**config.mk**
```make
export PLATFORM = asap7
export DESIGN_NAME = imem_loader
export DESIGN_NICKNAME = d
export VERILOG_FILES = /design/src/rtl/imem_loader.sv
export SDC_FILE = /design/constraint.sdc
export NUM_CORES = 1
export LEC_CHECK = 0
export BUFFER_PORTS_ARGS = -buffer_cell BUFx2_ASAP7_75t_R
export CAP_MARGIN = 20
export CORE_MARGIN = 1.2
export CORE_UTILIZATION = 50
export CORNER = WC
export CTS_CLUSTER_DIAMETER = 10
export DETAILED_ROUTE_END_ITERATION = 7
export HOLD_SLACK_MARGIN = 10.0
export PLACE_DENSITY = 0.71
export SYNTH_ARGS = -nofsm -noshare
export SYNTH_HDL_FRONTEND = slang
export SYNTH_SLANG_ARGS = --single-unit
```
**constraint.sdc**
```tcl
# times in ps, capacitances in fF
create_clock -name clk_i -period 860 [get_ports clk_i]
set_input_delay 129 -clock clk_i [delete_from_list [all_inputs] [get_ports clk_i]]
set_output_delay 129 -clock clk_i [all_outputs]
set_load 1 [all_outputs]
```
**src/rtl/imem_loader.sv**
```systemverilog
// Instruction-memory loader: takes a length-prefixed byte stream, packs big-endian words,
// writes them to sequential addresses and releases cpu_hold once the frame checksum matches.
module imem_loader #(
  parameter int ADDR_W        = 8,
  parameter bit HOLD_AT_RESET = 1'b1
) (
  input  logic              clk_i,
  input  logic              rst_n_i,
  input  logic              start_i,
  input  logic [7:0]        byte_in_i,
  input  logic              byte_valid_i,
  output logic              byte_ready_o,
  output logic              wr_en_o,
  output logic [ADDR_W-1:0] wr_addr_o,
  output logic [31:0]       wr_data_o,
  output logic [ADDR_W:0]   word_count_o,
  output logic              cpu_hold_o,
  output logic              done_o,
  output logic              err_o
);

  // state    | meaning
  // S_IDLE   | waiting for start, nothing loaded yet
  // S_LEN_HI | expecting high byte of word count
  // S_LEN_LO | expecting low byte of word count, range-checked on capture
  // S_DATA   | packing data bytes, one write per 4 bytes
  // S_CHECK  | expecting checksum byte
  // S_DONE   | frame loaded, processor released
  // S_ERROR  | length or checksum failure, processor held
  typedef enum logic [2:0] {
    S_IDLE, S_LEN_HI, S_LEN_LO, S_DATA, S_CHECK, S_DONE, S_ERROR
  } state_t;

  localparam logic [16:0] DEPTH = 17'(1) << ADDR_W;

  state_t              state_q, state_d;
  logic [15:0]         len_q, len_d;
  logic [23:0]         word_q, word_d;
  logic [1:0]          byte_cnt_q, byte_cnt_d;
  logic [7:0]          acc_q, acc_d;
  logic                wr_en_q, wr_en_d;
  logic [ADDR_W-1:0]   wr_addr_q, wr_addr_d;
  logic [31:0]         wr_data_q, wr_data_d;
  logic [ADDR_W:0]     word_count_q, word_count_d;
  logic                cpu_hold_q, cpu_hold_d;
  logic                done_q, done_d;
  logic                err_q, err_d;

  logic                xfer;
  logic [15:0]         len_full;
  logic [16:0]         next_cnt;

  assign byte_ready_o = (state_q == S_LEN_HI) || (state_q == S_LEN_LO) ||
                        (state_q == S_DATA)   || (state_q == S_CHECK);
  assign xfer         = byte_valid_i && byte_ready_o;
  assign len_full     = {len_q[15:8], byte_in_i};
  assign next_cnt     = 17'(word_count_q) + 17'd1;

  always_comb begin
    state_d      = state_q;
    len_d        = len_q;
    word_d       = word_q;
    byte_cnt_d   = byte_cnt_q;
    acc_d        = acc_q;
    wr_en_d      = 1'b0;
    wr_addr_d    = wr_addr_q;
    wr_data_d    = wr_data_q;
    word_count_d = word_count_q;
    cpu_hold_d   = cpu_hold_q;
    done_d       = done_q;
    err_d        = err_q;

    case (state_q)
      S_IDLE, S_DONE, S_ERROR: begin
        if (start_i) begin
          state_d      = S_LEN_HI;
          cpu_hold_d   = 1'b1;
          done_d       = 1'b0;
          err_d        = 1'b0;
          word_count_d = '0;
          acc_d        = '0;
          byte_cnt_d   = '0;
        end
      end
      S_LEN_HI: begin
        if (xfer) begin
          len_d[15:8] = byte_in_i;
          state_d     = S_LEN_LO;
        end
      end
      S_LEN_LO: begin
        if (xfer) begin
          len_d[7:0] = byte_in_i;
          if (len_full == 16'd0) begin
            state_d = S_CHECK;
          end else if ({1'b0, len_full} > DEPTH) begin
            state_d    = S_ERROR;
            err_d      = 1'b1;
            cpu_hold_d = 1'b1;
          end else begin
            state_d = S_DATA;
          end
        end
      end
      S_DATA: begin
        if (xfer) begin
          word_d     = {word_q[15:0], byte_in_i};
          acc_d      = acc_q ^ byte_in_i;
          byte_cnt_d = byte_cnt_q + 2'd1;
          // word_count_q is settled here: the previous write completed at least 3 cycles ago
          if (byte_cnt_q == 2'd3) begin
            wr_en_d      = 1'b1;
            wr_addr_d    = word_count_q[ADDR_W-1:0];
            wr_data_d    = {word_q, byte_in_i};
            word_count_d = word_count_q + (ADDR_W+1)'(1);
            if (next_cnt == {1'b0, len_q}) state_d = S_CHECK;
          end
        end
      end
      S_CHECK: begin
        if (xfer) begin
          if (byte_in_i == acc_q) begin
            state_d    = S_DONE;
            done_d     = 1'b1;
            cpu_hold_d = 1'b0;
          end else begin
            state_d    = S_ERROR;
            err_d      = 1'b1;
            cpu_hold_d = 1'b1;
          end
        end
      end
      default: state_d = S_IDLE;
    endcase
  end

  always_ff @(posedge clk_i or negedge rst_n_i) begin
    if (!rst_n_i) begin
      state_q      <= S_IDLE;
      len_q        <= '0;
      word_q       <= '0;
      byte_cnt_q   <= '0;
      acc_q        <= '0;
      wr_en_q      <= 1'b0;
      wr_addr_q    <= '0;
      wr_data_q    <= '0;
      word_count_q <= '0;
      cpu_hold_q   <= HOLD_AT_RESET;
      done_q       <= 1'b0;
      err_q        <= 1'b0;
    end else begin
      state_q      <= state_d;
      len_q        <= len_d;
      word_q       <= word_d;
      byte_cnt_q   <= byte_cnt_d;
      acc_q        <= acc_d;
      wr_en_q      <= wr_en_d;
      wr_addr_q    <= wr_addr_d;
      wr_data_q    <= wr_data_d;
      word_count_q <= word_count_d;
      cpu_hold_q   <= cpu_hold_d;
      done_q       <= done_d;
      err_q        <= err_d;
    end
  end

  assign wr_en_o      = wr_en_q;
  assign wr_addr_o    = wr_addr_q;
  assign wr_data_o    = wr_data_q;
  assign word_count_o = word_count_q;
  assign cpu_hold_o   = cpu_hold_q;
  assign done_o       = done_q;
  assign err_o        = err_q;

endmodule

```
# [Word-level counts from Yosys, hierarchy flattened]
# Index checks and enable logic that the tools add are counted.
[totals] out_inout_bits=54 mem_count=0 reg_bits=106 latchBits=0 mem_bits_rw=0 rom_bits=0 inputBits=12
[classes] n_eq_ne=20 n_shift=0 reduce_logical=20 bitwise_logic=1 magnitude_cmp=1 multipliers=0 muxes=38 n_addsub=3 div=0
[op_table] operator="two-way mux 3 bit" n=9
[op_table] operator="two-way mux 9 bit" n=3
[op_table] operator="one-hot mux 9 bit (2 select lines)" n=1
[op_table] operator="== test 10 x 16 -> 1 bit" n=1
[op_table] operator="> comparator 16 x 9 -> 1 bit, second input constant" n=1
[op_table] operator="logical NOT 16 bit" n=1
[op_table] operator="two-way mux 8 bit" n=2
[op_table] operator="one-hot mux 8 bit (2 select lines)" n=1
[op_table] operator="one-hot mux 3 bit (5 select lines)" n=1
[op_table] operator="two-way mux 1 bit" n=14
[op_table] operator="!= test 2 bit, second input constant" n=7
[op_table] operator="AND reduction 7 bit" n=2
[op_table] operator="adder 9 x 1 -> 10 bit, second input constant" n=1
[op_table] operator="adder 9 x 1 -> 9 bit, second input constant" n=1
[op_table] operator="== test 3 bit, second input constant" n=3
[op_table] operator="== test 8 bit" n=1
[op_table] operator="!= test 2 x 1 -> 1 bit, second input constant" n=4
[op_table] operator="AND reduction 4 bit" n=2
[op_table] operator="XOR 8 bit" n=1
[op_table] operator="== test 3 x 2 -> 1 bit, second input constant" n=2
[op_table] operator="two-way mux 2 bit" n=3
[op_table] operator="one-hot mux 1 bit (3 select lines)" n=2
[op_table] operator="AND reduction 2 bit" n=3
[op_table] operator="AND reduction 3 bit" n=2
[op_table] operator="other kinds (12)" n=15

# [Depth between registers and ports, before layout]
# Gate-level depths: netlist (run 1).
[logic_depth] word_depth=7 mapped_depth=9 mapped_depth_nobuf=7

# [Least setup slack after synthesis (run 1)]
# Ideal clock, no wire load.
[synth_timing] path_type="in2reg" startpoint="input port byte_valid_i" endpoint="register wr_data_q[10] (netlist: wr_data_o[10])" arrival_time_ps=422.4 cell_stages=8 path_buffers=3 path_slack_ps=403.4 setup_ps=34.2 path_cell_list="BUFx2 -> AND4x1 -> NAND2x1 -> INVx1 -> BUFx3 -> BUFx3 -> NAND2x1 -> OA21x2"
[synth_between] elab_chain_cells=2
[synth_rtl] item="from (decl)" line_no="11" text="input logic byte_valid_i,"
[synth_rtl] item="logical AND 1 bit" line_no="55" text="assign xfer = byte_valid_i && byte_ready_o;"
[synth_rtl] item="AND reduction 3 bit (no line)"
[synth_rtl] item="to (signal assigned)" line_no="159" text="wr_data_q <= wr_data_d;"
[synth_rtl] item="to (decl)" line_no="43" text="logic [31:0] wr_data_q, wr_data_d;"
# No other way between the ends.
# A chain may end at the register's enable or synchronous reset.

# [Final worst setup path (run 1)]
[layout_timing] startpoint="register state_q[0]" endpoint="register wr_data_q[23] (netlist: wr_data_o[23])"
[layout_between] elab_chain_cells=6 elab_cells_between_ends=9
[layout_rtl] item="from (decl)" line_no="36" text="state_t state_q, state_d;"
[layout_rtl] item="from (signal assigned)" line_no="152" text="state_q <= state_d;"
[layout_rtl] item="== test 3 x 1 -> 1 bit or == test 3 x 2 -> 1 bit (tied branches)" line_no="53" text="assign byte_ready_o = (state_q == S_LEN_HI) || (state_q == S_LEN_LO) ||"
[layout_rtl] item="logical OR 1 bit (2 in series)" line_no="53"
[layout_rtl] item="logical OR 1 bit" line_no="54" text="(state_q == S_DATA) || (state_q == S_CHECK);"
[layout_rtl] item="logical AND 1 bit" line_no="55"
[layout_rtl] item="AND reduction 3 bit (no line) (*)"
# Mark *: on every way between the ends. The rest lies on a longest branch, timed or not.

==> impl_metrics.env, run 1 <==
export IMPL_status="completed"
export IMPL_worst_pin_slew_ps=256.2
export IMPL_slowest_delay_ps=163
export IMPL_synth_top_cell_by_area="DFFASRHQNx1"
export IMPL_dieArea_um2=222.0
export IMPL_detail_route_vias_per_cell=6.726
export IMPL_cts_root_buf="BUFx4"
export IMPL_cts_setup_buffers=0
export IMPL_p_leak_nw=816.0
export IMPL_ys_ff_latch=106
export IMPL_fin_nets=683
export IMPL_routed_wl_mm=1.437
export IMPL_core_area_um2=150.9
export IMPL_min_period_ps=584.1
export IMPL_wl_m3_um=694
export IMPL_yosys_cell_types_count=37
export IMPL_irDropWorstVdd_mv=1.677
export IMPL_hold_viol=0
export IMPL_grt_max_degree=72
export IMPL_yosysSeqAreaShare=0.5142
export IMPL_power_total_w=0.0004774
export IMPL_fin_skew_ps=6.910
export IMPL_syn_area_um2=78.15
export IMPL_setup_tns_ps=0
export IMPL_setup_viol_count_final=0
export IMPL_relSlewSlack=0.1995
export IMPL_m2Wirelength_um=565
export IMPL_globalplace_congestion=0.5485
export IMPL_wl_per_cell_um=1.876
export IMPL_initial_utilization=0.5179
export IMPL_critPathKind="reg -> reg"
export IMPL_grt_pass1_vias=4642
export IMPL_path_delay_family="buffers and inverters"
export IMPL_grt_usage=0.08020
export IMPL_r2r_slack_ps=276
export IMPL_cts_buffers=9
export IMPL_fmax_mhz=1712
export IMPL_synthArstFlopShare=1.000
export IMPL_dp_cells=750
export IMPL_crit_chain="INVx1, AND4x1, NAND2x1, INVx3, BUFx2, OA21x2"
export IMPL_min_from="byte_in_i[2]"
export IMPL_ys_warnings_count=1
export IMPL_worstSetupStartpointType="flip-flop"
export IMPL_drc=0
export IMPL_cts_max_level=3
export IMPL_layout_common_cells="DFFASRHQNx1 (106), TIEHIx1 (106), INVx1 (68)"
export IMPL_cp_max_fo=46
export IMPL_die_w_um=14.90
export IMPL_rows=45
export IMPL_holdCritPathClass="in -> reg"
export IMPL_syn_area_per_cell_um2=0.1512
export IMPL_routed_wl_m4_um=132
export IMPL_regToRegStartpoint="state_q[0]$_DFFE_PN0P_"
export IMPL_routed_via_count=5152
export IMPL_cts_sinks=106
export IMPL_synth_cells=517
export IMPL_ys_flop_type="DFFASRHQNx1"
export IMPL_cp_startpoint="state_q[0]$_DFFE_PN0P_"
export IMPL_dp_hpwl_mm=1.008
export IMPL_instances_no_fill=766
export IMPL_cts_hold_buf=0
export IMPL_nFillCells=810
export IMPL_postRouteAntennaNets=0
export IMPL_cap_violations=0
export IMPL_synth_area_top_cells="DFFASRHQNx1 (51%), OA21x2 (5.9%), NAND2x1 (5.8%), AO21x1 (4.4%), XNOR2x2 (4.3%)"
export IMPL_cp_arrival_ps=656
export IMPL_tritoncts="built"
export IMPL_drv_slew=0
export IMPL_clk_path_buf_depth=2
export IMPL_fin_crit_sh=0.6792
export IMPL_grt_ovfl_total=0
export IMPL_antenna_cells=0
export IMPL_io_pins=66
export IMPL_cp_num_buf_inv=3
export IMPL_required_ps=932
export IMPL_syn2layout_area_growth_pct=15.06
export IMPL_netlist_area_leader_share=0.5142
export IMPL_cts_resized=0
export IMPL_grt_pass1_wl_mm=2.312
export IMPL_p_per_area_mw_per_mm2=5310
export IMPL_port_buffers=65
export IMPL_rsz0062_at_grt="false"
export IMPL_drive_gt1_frac=0.2870
export IMPL_clk_pin_slew_ps=46
export IMPL_die_height_um=14.90
export IMPL_crit_slowest_cell="DFFASRHQNx1"
export IMPL_endpoint_kind="flip-flop"
export IMPL_drt_pass1_iterations=4
export IMPL_first_iter_violations=104
export IMPL_clk_latency_ps=98
## stage by stage
stage | utilization | setup WS [ps] | instance area (µm²) | hold WS, ps
after floorplan | - | 403.4 | 82.74 | 81.29
after global placement | 0.5827 | 295.8 | 87.93 | 85.11
after detailed placement | 0.5827 | 288.1 | 87.93 | 86.09
after CTS | 0.5958 | 280.2 | 89.91 | 69.71
after global routing | 0.5958 | 252.2 | 89.91 | 66.32
final | 0.5958 | 275.9 | 89.91 | 74.17
## worst register-to-register path, stage delays in order (launching register included)
cell         delay, ps
DFFASRHQNx1        163
INVx1               49
AND4x1              62
NAND2x1             26
INVx3               91
BUFx2              121
OA21x2              46
## report_power, final
part / switching [W] / internal [W] / leakage (nW)
Combinational: 0.0000928 / 0.000109 / 546
Clock: 0.0000385 / 0.0000250 / 29.9
Sequential: 0.0000398 / 0.000171 / 240
## layout make-up
type | instances | area, µm² | area share
inverters | 71 | 3.164 | 0.03519
tie cells | 106 | 4.636 | 0.05156
well taps | 90 | 2.624 | 0.02919
multi-input cells | 308 | 32.24 | 0.3585
clock inverters | 4 | 0.6124 | 0.006810
clock buffers | 12 | 1.371 | 0.01524
repair buffers | 69 | 5.088 | 0.05659
flip-flops and latches | 106 | 40.18 | 0.4469
## flip-flops by register name, indices dropped and copies added, names as in the netlist, 2 cells and up
signal	cells
acc_q	8
byte_cnt_q	2
len_q	16
state_q	3
word_count_o	9
word_q	24
wr_addr_o	8
wr_data_o	32
## cell families (layout without fill, tap and decap cells)
kind of cell / Yosys count / in the layout / share of synthesized area
buf+inv: 102 / 156 / 0.07276
compound gates: 138 / 138 / 0.1873
other cells: 1 / 106 / 0.0005597
xor+xnor: 29 / 29 / 0.06045
simple gates: 141 / 141 / 0.1647
flops: 106 / 106 / 0.5142
## cells in the mapped netlist (3+ instances only)
cell type    count
OR3x1           11
OAI21x1         11
OA211x2          9
BUFx3            6
INVx1           69
NAND2x1         52
OR4x1            7
DFFASRHQNx1    106
BUFx2           21
OA21x2          45
AND2x2          19
XNOR2x1          5
XNOR2x2         21
OR2x2            4
NOR2x1          22
AOI21x1         27
AND3x1          13
XOR2x2           3
AND4x1           5
AO21x1          39
## routing by layer
metal	vias to the layer above	global-route usage	share of wire
M7	-	0	0
M1	1865	-	-
M4	48	0.02106	0.092
M5	0	0.02652	0.031
M6	0	0	0
M3	312	0.1525	0.48
M2	2927	0.1936	0.39
## worst paths after layout
check                                             to  cells after the start
setup / recovery           wr_data_o[23]$_DFFE_PN0P_                      6
hold / removal                  len_q[2]$_DFFE_PN0P_                      2
setup reg to reg           wr_data_o[23]$_DFFE_PN0P_                      6
hold reg to reg               word_q[22]$_DFFE_PN0P_                      1
max in group asynchronous  wr_data_o[17]$_DFFE_PN0P_                      2
min in group asynchronous     state_q[1]$_DFFE_PN0P_                      1
(Power assumes the default switching activity.)
==> run 2: changes to the inputs <==
--- a/config.mk
+++ b/config.mk
@@ -5,6 +5,7 @@
 export SDC_FILE = /design/constraint.sdc
 export NUM_CORES = 1
 export LEC_CHECK = 0
+export ABC_AREA = 1
 export BUFFER_PORTS_ARGS = -buffer_cell BUFx2_ASAP7_75t_R
 export CAP_MARGIN = 20
 export CORE_MARGIN = 1.2
==> constraint.sdc (replaced) <==
# times in ps, capacitances in fF
create_clock -name clk_i -period 596 [get_ports clk_i]
set_input_delay 89.4 -clock clk_i [delete_from_list [all_inputs] [get_ports clk_i]]
set_output_delay 89.4 -clock clk_i [all_outputs]
set_load 1 [all_outputs]
==> impl_metrics.env, run 2 <==
export IMPL_layout_common_cells="INVx1 (116), DFFASRHQNx1 (106), TIEHIx1 (106)"
export IMPL_grt_pass1_vias=4930
export IMPL_min_period_ps=523.7
export IMPL_mostFrequentLayoutCell="INVx1"
export IMPL_p_clk_frac=0.147
export IMPL_ff2ff_path_depth=8
export IMPL_netlist_area_leader_share=0.4911
export IMPL_ys_ff_latch=106
export IMPL_placedInstanceArea_um2=92.85
export IMPL_pwr_share_seq=0.430
export IMPL_critPathKind="reg -> reg"
export IMPL_cts_max_level=3
export IMPL_antenna_cells=0
export IMPL_endpoint_kind="flip-flop"
export IMPL_wl_per_cell_um=1.707
export IMPL_port_buffers=65
export IMPL_fin_skew_ps=7.984
export IMPL_tritoncts="built"
export IMPL_finalWorstSetupSlack_ps=72.30
export IMPL_cts_sinks=106
export IMPL_holdWs_ps=20.18
export IMPL_combPwrFrac=0.423
export IMPL_clk_pin_slew_ps=46
export IMPL_synth_cells=579
export IMPL_globalplace_congestion=0.5513
export IMPL_drv_slew=0
export IMPL_regToRegStartpoint="state_q[2]$_DFFE_PN0P_"
export IMPL_r2r_end="word_count_o[0]$_DFFE_PN0P_"
export IMPL_ys_flop_type="DFFASRHQNx1"
export IMPL_setup_viol_count_final=0
export IMPL_fin_nets=758
export IMPL_postLayoutCellArea_um2=94.92
export IMPL_synth_most_common_cell="INVx1"
export IMPL_worstSetupStartpointType="flip-flop"
export IMPL_rows=46
export IMPL_dp_hpwl_mm=1.066
export IMPL_cts_setup_buffers=0
export IMPL_p_int_w=0.0004234
export IMPL_instances_no_fill=843
export IMPL_postRouteAntennaNets=0
export IMPL_drc=0
export IMPL_routed_wl_mm=1.439
export IMPL_hold_viol=0
export IMPL_worst_pin_slew_ps=272.4
export IMPL_dieArea_um2=230.8
export IMPL_p_switching_w=0.0002498
export IMPL_drive_gt1_frac=0.2104
export IMPL_die_w_um=15.19
export IMPL_grt_ovfl_total=0
export IMPL_yosys_cell_types_count=34
export IMPL_syn_area_um2=81.82
export IMPL_cp_max_fo=39
export IMPL_top_layer_used="M5"
export IMPL_pre_cts_ws_ps=85.88
export IMPL_cp_arrival_ps=595
export IMPL_drt_pass1_iterations=4
export IMPL_yosysSeqAreaShare=0.4911
export IMPL_synth_top_cell_by_area="DFFASRHQNx1"
export IMPL_switching_share=0.3706
export IMPL_rsz0062_at_grt="false"
export IMPL_routed_wl_m4_um=108
export IMPL_ys_top_cells_by_count="INVx1 (116), DFFASRHQNx1 (106), NOR2x1 (91)"
export IMPL_cp_startpoint="state_q[2]$_DFFE_PN0P_"
export IMPL_die_height_um=15.19
export IMPL_cap_violations=0
export IMPL_required_ps=667
export IMPL_relSlewSlack=0.1488
export IMPL_status="completed"
export IMPL_fmax_mhz=1909
export IMPL_nFillCells=859
export IMPL_ys_warnings_count=1
export IMPL_m2Wirelength_um=586
export IMPL_grt_usage=0.07916
export IMPL_first_iter_violations=88
export IMPL_irDropWorstVdd_mv=1.988
export IMPL_p_per_area_mw_per_mm2=7101
export IMPL_grt_pass1_wl_mm=2.372
export IMPL_r2r_slack_ps=72
export IMPL_detail_route_vias_per_cell=6.063
export IMPL_core_area_um2=158.3
export IMPL_synth_area_top_cells="DFFASRHQNx1 (49%), NOR2x1 (9.7%), AO21x1 (7.2%), INVx1 (6.2%), NAND2x1 (3.8%)"
export IMPL_routed_via_count=5111
export IMPL_holdCritPathClass="in -> async"
export IMPL_cts_root_buf="BUFx4"
export IMPL_io_pins=66
export IMPL_largest_reg_flops=32
export IMPL_wl_m3_um=701
export IMPL_synthArstFlopShare=1.000
export IMPL_fin_crit_sh=0.8787
export IMPL_syn_area_per_cell_um2=0.1413
export IMPL_dp_cells=826
export IMPL_grt_max_degree=55
export IMPL_initial_utilization=0.5170
export IMPL_syn2layout_area_growth_pct=16.00
export IMPL_clk_path_buf_depth=2
export IMPL_clk_latency_ps=100
export IMPL_p_leak_nw=843.5
export IMPL_setup_tns_ps=0
export IMPL_cts_buffers=9
-- run 2: cell types whose count changed in the layout (fill, tap and decap cells not counted), sizes merged, moves of 7 or more --
cell / previous run / this run
AND2: 19 / 9
AO21: 39 / 69
AO22: 0 / 10
AOI21: 27 / 12
INV: 74 / 127
NAND2: 52 / 45
NAND3: 1 / 15
NOR2: 22 / 96
OA21: 45 / 16
OA211: 9 / 0
OAI21: 11 / 19
OR3: 12 / 1
OR4: 8 / 0
XNOR2: 26 / 6
-- run 2: repair_timing --
| action | 4_1_cts | 5_1_grt |
|---|---|---|
| resized for setup | 0 | 0 |
| hold endpoints to repair | 3 | 0 |
| setup endpoints to repair | 0 | 0 |
| hold buffers | 1 | 0 |
-- run 2: metal layers --
| layer | GRT usage | up-vias |
|---|---|---|
| M1 | - | 2002 |
| M2 | 0.1853 | 2841 |
| M3 | 0.1571 | 229 |
| M4 | 0.02122 | 39 |
| M5 | 0.02407 | 0 |
| M6 | 0 | 0 |
| M7 | 0 | - |
-- run 2: power groups by stage --
stage               Combinational, W  Sequential, W   Clock, W
global route                0.000302       0.000294   0.000106
detailed placement          0.000285       0.000295          0
CTS                         0.000287       0.000290   0.000101
floorplan                   0.000233       0.000289          0
finish                      0.000285       0.000290  0.0000994
global placement            0.000281       0.000293          0
-- run 2: cells by family after synthesis --
kind of cell,synth area share
flip-flops,0.4911
other,0.0005346
XOR/XNOR,0.02958
AND/OR/NAND/NOR,0.2267
buffers and inverters,0.08642
AO/OA/AOI/OAI,0.1657
-- run 2: metrics by stage --
step | total power (W) | util
global route | 0.0007021 | 0.5997
global placement | 0.0005741 | 0.5866
detailed placement | 0.0005800 | 0.5866
floorplan | 0.0005221 | -
CTS | 0.0006782 | 0.5997
finish | 0.0006740 | 0.5997
-- run 2: worst max-delay path by stage --
stage | endpoint | slack [ps] | depth (start not counted)
2_1_floorplan | state_q[1]$_DFFE_PN0P_ | 126 | 11
3_3_place_gp | state_q[0]$_DFFE_PN0P_ | 96 | 11
3_5_place_dp | word_count_o[0]$_DFFE_PN0P_ | 86 | 8
4_1_cts | word_count_o[0]$_DFFE_PN0P_ | 77 | 8
5_1_grt | word_count_o[0]$_DFFE_PN0P_ | 54 | 8
6_report | word_count_o[0]$_DFFE_PN0P_ | 72 | 8
-- run 2: layout make-up --
type                       instances  area [µm²]  share of cell area
clock inverter                     4      0.4666            0.004916
clock buffer                      12       1.531             0.01613
timing repair buffer              71       5.395             0.05684
sequential                       106       40.18              0.4233
multi-input combinational        329       34.53              0.3637
tap                               92       2.683             0.02826
tie                              106       4.636             0.04885
inverter                         123       5.497             0.05791
-- run 2: critical path, stage by stage (launching register included) --
cell and delay, ps:
DFFASRHQNx1 118, INVx2 35, NOR2x1 32, AND3x1 63
INVx1 45, NOR2x1 36, BUFx5 78, AND2x2 55
AO21x2 26
